### src/rtl/apb_slave_regfile.sv
// rtl/apb_slave_regfile.sv - APB3 completer with register bank, RO write counter, wait states
module apb_slave_regfile #(
    parameter int ADDR_W      = 4,
    parameter int NUM_REGS    = 8,
    parameter int WAIT_STATES = 1
) (
    input  logic              pclk,
    input  logic              prst,
    input  logic              psel,
    input  logic              penable,
    input  logic              pwrite,
    input  logic [ADDR_W-1:0] paddr,
    input  logic [31:0]       pwdata,
    output logic [31:0]       prdata,
    output logic              pready,
    output logic              pslverr
);

    typedef enum logic [1:0] {
        IDLE   = 2'd0,
        SETUP  = 2'd1,
        ACCESS = 2'd2
    } state_t;

    // Index of the read-only write counter, and the register count widened
    // by one bit so NUM_REGS == 2**ADDR_W still compares correctly.
    localparam logic [ADDR_W-1:0] WCOUNT_IDX = ADDR_W'(NUM_REGS - 1);
    localparam logic [ADDR_W:0]   NUM_REGS_W = (ADDR_W + 1)'(NUM_REGS);
    localparam logic [3:0]        WAIT_INIT  = 4'(WAIT_STATES);

    state_t            state;
    state_t            state_nxt;
    logic [3:0]        wcnt;
    logic [ADDR_W-1:0] addr_q;
    logic              wr_q;
    logic [31:0]       wdata_q;
    logic              err_q;
    logic [31:0]       regs [0:NUM_REGS-2];
    logic [31:0]       wcount;
    logic              setup_err;
    logic [31:0]       rd_mux;
    logic              enter_access;
    logic              do_write;

    assign pready       = (state == ACCESS) && (wcnt == 4'd0);
    assign pslverr      = pready && err_q;
    assign enter_access = (state == SETUP) && psel && penable;
    assign do_write     = pready && wr_q && !err_q;

    // Next-state decode; a completed ACCESS re-evaluates the bus like IDLE does.
    always_comb begin
        state_nxt = state;
        case (state)
            IDLE: begin
                if (psel && !penable) state_nxt = SETUP;
            end
            SETUP: begin
                if (!psel)        state_nxt = IDLE;
                else if (penable) state_nxt = ACCESS;
            end
            ACCESS: begin
                if (pready)                  state_nxt = (psel && !penable) ? SETUP : IDLE;
                else if (!psel || !penable)  state_nxt = IDLE;
            end
            default: state_nxt = IDLE;
        endcase
    end

    // Error decode and read mux from the live bus address during SETUP.
    always_comb begin
        setup_err = ({1'b0, paddr} >= NUM_REGS_W) || (pwrite && (paddr == WCOUNT_IDX));
        rd_mux    = 32'd0;
        if (paddr == WCOUNT_IDX) rd_mux = wcount;
        for (int i = 0; i < NUM_REGS - 1; i++) begin
            if (paddr == ADDR_W'(i)) rd_mux = regs[i];
        end
    end

    // FSM state, wait counter, and capture of the transfer at SETUP->ACCESS.
    always_ff @(posedge pclk) begin
        if (prst) begin
            state   <= IDLE;
            wcnt    <= 4'd0;
            addr_q  <= '0;
            wr_q    <= 1'b0;
            wdata_q <= 32'd0;
            err_q   <= 1'b0;
            prdata  <= 32'd0;
        end else begin
            state <= state_nxt;
            if (enter_access) begin
                wcnt    <= WAIT_INIT;
                addr_q  <= paddr;
                wr_q    <= pwrite;
                wdata_q <= pwdata;
                err_q   <= setup_err;
                if (!pwrite) prdata <= setup_err ? 32'd0 : rd_mux;
            end else if ((state == ACCESS) && (wcnt != 4'd0)) begin
                wcnt <= wcnt - 4'd1;
            end
        end
    end

    // Register bank and write counter; writes land only on a clean completion.
    always_ff @(posedge pclk) begin
        if (prst) begin
            for (int i = 0; i < NUM_REGS - 1; i++) regs[i] <= 32'd0;
            wcount <= 32'd0;
        end else if (do_write) begin
            for (int i = 0; i < NUM_REGS - 1; i++) begin
                if (addr_q == ADDR_W'(i)) regs[i] <= wdata_q;
            end
            wcount <= wcount + 32'd1;
        end
    end

endmodule

### config.mk
export PLATFORM = asap7
export DESIGN_NAME = apb_slave_regfile
export DESIGN_NICKNAME = d
export VERILOG_FILES = /design/src/rtl/apb_slave_regfile.sv
export SDC_FILE = /design/constraint.sdc
export NUM_CORES = 1
export LEC_CHECK = 0
export ABC_AREA = 1
export ABC_CLOCK_PERIOD_IN_PS = 732
export BUFFER_PORTS_ARGS = -buffer_cell BUFx2_ASAP7_75t_R
export CAP_MARGIN = 20
export CORE_MARGIN = 1
export CORE_UTILIZATION = 65
export CORNER = TC
export CTS_CLUSTER_DIAMETER = 30
export DETAILED_ROUTE_END_ITERATION = 10
export PLACE_DENSITY = 0.85
export SLEW_MARGIN = 20
export SYNTH_ARGS = -nofsm -noshare
export SYNTH_HDL_FRONTEND = slang
export SYNTH_SLANG_ARGS = --single-unit
### constraint.sdc
# times in ps, capacitances in fF
create_clock -name pclk -period 732 [get_ports pclk]
set_input_delay 36.6 -clock pclk [delete_from_list [all_inputs] [get_ports pclk]]
set_output_delay 36.6 -clock pclk [all_outputs]
set_load 5 [all_outputs]
==> results of run 1 <==
[worst min-delay path by stage]
stage | to | slack [ps] | cells after the start
after floorplan | addr_q[0] | 47 | 1
after detailed placement | regs[3][3] | 52 | 1
after global routing | err_q | 0.9 | 4
after global placement | regs[3][21] | 51 | 1
final | err_q | 6 | 4
after CTS | addr_q[0] | 0.7 | 4
[cell type report]
type / count / share of cell area [%]
clock inverters: 3 / 0.186
well taps: 138 / 1.60
flip-flops and latches: 332 / 38.6
multi-input cells: 916 / 43.7
clock buffers: 65 / 3.86
repair buffers: 223 / 6.98
inverters: 290 / 5.09
[synthesized netlist by cell type, types with 2 or more instances]
library cell	instances
NAND2x1	63
BUFx6f	27
AO31x2	2
XOR2x2	3
OAI22x1	64
NAND2x2	3
INVx2	4
OAI21x1	171
AND3x1	17
AND2x2	15
NOR2x2	2
OA21x2	84
DFFHQNx1	332
AOI21x1	43
AOI211x1	2
OR3x1	69
OA211x2	4
NOR3x2	2
NOR3x1	6
AND3x2	2
AO22x1	32
AND5x1	32
BUFx12f	6
INVx1	286
AO21x1	45
NAND3x1	136
BUFx2	73
BUFx3	13
NOR2x1	49
AOI22x1	64
[sequential cells by signal, indices dropped and copies added (netlist names)]
signal / cells
regs: 224
prdata: 32
wcount: 32
wdata_q: 32
addr_q: 4
wcnt: 4
state: 2
err_q: 1
wr_q: 1
[report_power, final]
| group | internal [W] | leakage, nW | switching (W) |
|---|---|---|---|
| clock network | 0.000245 | 13.0 | 0.000193 |
| registers | 0.000541 | 72.7 | 0.00000183 |
| logic | 0.0000186 | 140 | 0.0000391 |
| total | 0.000805 | 226 | 0.000234 |
[routing by layer]
metal / global-route usage, % / vias to the layer above / share of wire (%)
M7: 0 / - / 0
M6: 0 / 0 / 0.041
M5: 2.20 / 2 / 2.0
M4: 2.77 / 116 / 12
M3: 30.3 / 1085 / 52
M2: 32.1 / 8562 / 34
M1: - / 5895 / -
[worst max-delay path: stages (launching register included)]
cell and delay, ps:
DFFHQNx2 63, BUFx3 65, AND2x2 126, NAND2x1 99
BUFx3 79, OAI22x1 29
[kinds of logic (layout without fill, tap and decap cells)]
| logic type | after synthesis | in the layout | share of synthesized area [%] |
|---|---|---|---|
| compound gates | 512 | 512 | 26.7 |
| xor+xnor | 3 | 3 | 0.208 |
| simple gates | 401 | 401 | 20.5 |
| flops | 332 | 332 | 41.8 |
| buf+inv | 411 | 581 | 10.8 |
[metrics by stage]
stage               instance area (um2)  instances  hold WS (ps)
global route                        251       1967         0.923
floorplan                           231       1659          47.4
CTS                                 250       1958         0.741
detailed placement                  231       1777          51.9
finish                              251       1967          6.35
global placement                    231       1775          51.4
[repair_timing]
| item | in CTS | in global routing |
|---|---|---|
| hold buffers | 113 | 2 |
| endpoints found under the hold margin | 44 | 2 |
| setup buffers | 0 | 0 |
==> key figures, run 1 <==
Outcome
  • Status: complete, no violations

Critical path
  • CP startpoint kind: flop
  • Crit path from: addr_q[1]
  • Crit path max fanout: 35
  • Worst r2r dst: regs[0][2]
  • FF-to-FF Start: addr_q[1]
  • R2R depth: 5
  • WP data arrival: 590 ps
  • Critical Path End: regs[0][2]
  • WS Path Type: reg2reg
  • CP required: 818 ps
  • CP Capture Type: flop
  • Reg2reg setup slack: 227 ps

Route
  • Drt drc: 0
  • WL/cell: 2.51 um
  • Initial DRT Pass Iterations: 4
  • DR vias/cell: 7.96
  • Routed M3 length: 2.54 mm
  • Initial DRC count: 342
  • Routed M2 length: 1.69 mm
  • Drt total wl: 4.93 mm
  • Vias: 15,660
  • Final ANT Viol Nets: 0
  • M4 wire len: 601 um

Final layout
  • Antenna Cells: 0
  • Final Core Density: 71.7%
  • Share of cells above drive strength 1: 22.8%
  • Reg area: 96.8 um2
  • Multi-input combinational cell area: 110 um2
  • Commonest non-fill, non-tap cell in the layout: DFFHQNx1
  • Fillcell total: 1,660
  • Layout overhead on the synthesized area: 8.45%
  • Final net count: 1,844
  • Most frequent cells in the layout: DFFHQNx1, INVx1, BUFx2, OAI21x1, NAND3x1

Place
  • GPL Wtd Cong: 0.561
  • HPWL after DPL: 3.03 mm
  • Pre-CTS setup slack: 237 ps
  • IO buf count: 74

Clock tree
  • Num Clock Sinks: 332
  • # H-tree levels: 2
  • Root Buffer: BUFx4
  • CTS tree: built
  • Num CTS Buffers: 40
  • Later-pin clock latency in the skew report: 102 ps
  • Post_cts resized: 0
  • Worst-path clk slew: 16 ps
  • Clock buffer depth: 3

Synth
  • Number of synthesized register bits: 332
  • Yosys top cell by area: DFFHQNx1
  • Predominant post-synthesis flop cell: DFFHQNx1
  • Synth warnings: 1
  • Cell Area, Synth: 231 um2
  • Yosys top cell area share: 41.8%
  • Mapped Cells: 1,659
  • Syn_area_per_cell: 0.139 um2
  • Distinct cell type count after synthesis: 38
  • Area contributors post-synth: DFFHQNx1, NAND3x1, OAI21x1, INVx1, AOI22x1
  • Mapped Nets: 1,700
  • Register area share after synthesis: 41.8%
  • Post-synth ARST share: 0%

Run
  • Max Cap Viol: 0

Timing
  • Setup TNS: 0 ps
  • Slew Limit Fails: 0
  • Maximum clock frequency: 1.98 GHz
  • Final hold violations: 0
  • Post-route minimum period: 505 ps
  • RSZ-0062 raised after global routing: false
  • Max transition margin: 16.9%
  • Final period utilization: 69.0%
  • Clock Skews: 8.16 ps
  • Worst Slack Setup Final: 227 ps
  • Least-Margin Pin Slew: 266 ps
  • Final setup viols: 0

Floorplanning
  • Die area: 436 um2
  • Initial Utilization: 66.1%
  • Cell Rows: 69
  • I/O Pins: 75
  • Core area: 350 um2
  • Die Y: 20.9 um
  • Die X: 20.9 um

GRT
  • Overall routing resource usage: 13.9%
  • Vias in the first global route: 14,686
  • Largest net degree at the start of global routing: 66
  • Remaining global-route overflow: 0
  • First-pass GRT wire length: 7.72 mm

Worst hold path
  • Hold Crit Class: in2reg
  • Worst Min Path Start: pwrite

Pwr
  • Pleak: 226 nW
  • Highest ir drop seen on vdd: 1400 uV
  • Power Density: 4140 mW/mm2
  • Final Power: 0.00104 W
Note: power is estimated with default switching activity, not from simulation.
==> run 2, diff against run 1 <==
- ABC_CLOCK_PERIOD_IN_PS: 732 -> 425
- CORE_UTILIZATION: 65 -> 56
- PLACE_DENSITY: 0.85 -> 0.78
- clock period: 732 -> 425 ps (I/O delays scaled with it)
==> run 2 against run 1 <==
  * Total power rose by 70%
  * Clock-buffer cell count up 4
  * Sequential cell count unchanged
  * Sequential share of layout area fell by 0.57 points
  * Wire length grew 2.6%
  * Combinational power grew 87%
  * Maximum frequency increased by 32%
  * Critical endpoint is now regs[5][10]
  * Largest cell class unchanged
==> key figures, run 2 (same netlist as run 1, synthesis figures left out) <==
Outcome
  • Status: complete, no violations

Critical path
  • Largest stage delay on the critical path: 61 ps (-65 ps)
  • CP Capture Type: flop
  • R2R depth: 9 (+4)
  • CP Cell Sequence: NAND2x2 -> NOR3x2 -> NAND2x2 -> NOR2x2 -> AND3x2 -> BUFx6f -> AO21x1 -> BUFx6f -> OAI21x1
  • WS Path Type: reg2reg
  • WP data arrival: 467 ps (-124 ps)
  • WP buf/inv: 2 (unchanged)
  • Slowest cell on crit path: DFFHQNx1
  • Crit path depth: 9 (+4)
  • Crit path max fanout: 35 (unchanged)
  • CP required: 509 ps (-309 ps)
  • Top delay family on crit path: simple AND/OR/NAND/NOR gates
  • CP startpoint kind: flop

Route
  • DR vias/cell: 7.82 (-1.7%)
  • Drt total wl: 5.06 mm (+2.6%)
  • Final ANT Viol Nets: 0 (unchanged)
  • Initial DRT Pass Iterations: 6 (+2)
  • Initial DRC count: 240 (-30%)
  • WL/cell: 2.49 um (-0.82%)
  • Drt drc: 0 (unchanged)
  • Vias: 15,916 (+1.6%)

Timing
  • Final setup viols: 0 (unchanged)
  • Max transition margin: 29.7% (+13 points)
  • Hold_ws: 9.92 ps (+3.57 ps)
  • RSZ-0062 raised after global routing: false
  • Final hold violations: 0 (unchanged)
  • Post-route minimum period: 383 ps (-122 ps)
  • Setup TNS: 0 ps (unchanged)
  • Clock Skews: 7.11 ps (-1.05 ps)
  • Final period utilization: 90.1% (+21 points)
  • Least-Margin Pin Slew: 225 ps (-41.1 ps)
  • Maximum clock frequency: 2.61 GHz (+32%)
  • Slew Limit Fails: 0 (unchanged)

Clock tree
  • # H-tree levels: 2 (unchanged)
  • Post-CTS Setup Inserts: 0 (unchanged)
  • Hold buffer count at cts: 154 (+36%)
  • CTS tree: built
  • Worst-path clk slew: 15 ps (-2 ps)
  • Num Clock Sinks: 332 (unchanged)
  • Root Buffer: BUFx4
  • Clock buffer depth: 3 (unchanged)
  • Later-pin clock latency in the skew report: 100 ps (-2 ps)
  • Post_cts resized: 0 (unchanged)
  • Num CTS Buffers: 40 (unchanged)

Worst hold path
  • Hold Path Depth: 5 (+1)
  • Hold Crit Class: in2reg

GRT
  • Overall routing resource usage: 12.2% (-1.8 points)
  • Largest net degree at the start of global routing: 65 (-1.5%)
  • First-pass GRT wire length: 7.78 mm (+0.79%)
  • Vias in the first global route: 14,830 (+0.98%)
  • Remaining global-route overflow: 0 (unchanged)

Place
  • Post-DP Area: 234 um2 (+1.2%)
  • IO buf count: 74 (unchanged)
  • GPL Wtd Cong: 0.561 (-0.11%)
  • HPWL after DPL: 3.18 mm (+5.0%)

Floorplanning
  • Initial Utilization: 57.2% (-8.9 points)
  • Die Y: 22.3 um (+7.0%)
  • Die X: 22.3 um (+7.0%)
  • I/O Pins: 75 (unchanged)
  • Die area: 499 um2 (+14%)
  • Cell Rows: 74 (+7.2%)
  • Core area: 405 um2 (+16%)

Final layout
  • Antenna Cells: 0 (unchanged)
  • Biggest register: regs
  • Largest register FFs: 224 (unchanged)
  • Commonest non-fill, non-tap cell in the layout: DFFHQNx1
  • Final Core Density: 63.0% (-8.7 points)
  • Most frequent cells in the layout: DFFHQNx1, INVx1, BUFx2, OAI21x1, NAND3x1
  • Share of cells above drive strength 1: 25.1% (+2.3 points)
  • Layout overhead on the synthesized area: 10.1%
  • Final net count: 1,899 (+3.0%)
  • Design area: 255 um2 (+1.5%)

Pwr
  • Power Density: 6940 mW/mm2 (+68%)
  • Highest ir drop seen on vdd: 2610 uV (+87%)
  • Pleak: 230 nW (+1.7%)

Run
  • Max Cap Viol: 0 (unchanged)
[run 2: cell types whose count changed in the layout (fill, tap and decap cells not counted)]
cell          before  now
BUFx10             6    1
BUFx2            195  248
BUFx3             23   36
BUFx4f            14    8
BUFx6f             9   13
CKINVDCx5p33       1    0
INVx3              2    0
INVx5              0    1
[run 2: layout make-up]
class | instances | area, um2
clock buffer | 69 | 9.33
clock inverter | 1 | 0.102
fill | 1945 | 150
inverter | 290 | 12.8
multi-input combinational | 916 | 110
sequential | 332 | 96.8
tap | 148 | 4.32
timing repair buffer | 278 | 21.7
[run 2: power by group]
part | total (W) | internal [W] | leakage, nW | switching, W
registers | 0.000935 | 0.000932 | 72.7 | 0.00000330
clock network | 0.000724 | 0.000395 | 12.0 | 0.000329
logic | 0.000108 | 0.0000378 | 145 | 0.0000703
total | 0.00177 | 0.00136 | 230 | 0.000403
[run 2: metrics by stage]
step	total power [W]	std cells	worst slack (ps)
2_1_floorplan	0.00104	1659	144
3_3_place_gp	0.00105	1809	48.4
3_5_place_dp	0.00105	1809	45.2
4_1_cts	0.00177	2033	44.0
5_1_grt	0.00180	2034	25.9
6_report	0.00177	2034	42.1
[run 2: final timing paths]
| kind | start | to | slack [ps] |
|---|---|---|---|
| worst max register to register | wcnt[0] | regs[5][10] | 42 |
| worst max-delay path | wcnt[0] | regs[5][10] | 42 |
| worst min register to register | regs[3][20] | regs[3][20] | 52 |
| worst min-delay path | pwrite | err_q | 10 |
[run 2: worst min-delay path, delay by kind of cell]
| kind | cells | cell delay [ps] |
|---|---|---|
| buffers and inverters | 3 | 52 |
| AO/OA/AOI/OAI | 2 | 48 |
[run 2: layer usage]
| layer | wire [um] | part of all wire, % | GRT usage [%] |
|---|---|---|---|
| M2 | 1760 | 35 | 27.2 |
| M3 | 2590 | 51 | 26.3 |
| M4 | 590 | 12 | 2.88 |
| M5 | 123 | 2.4 | 2.53 |
| M6 | 0 | 0 | 0 |
| M7 | 0 | 0 | 0 |
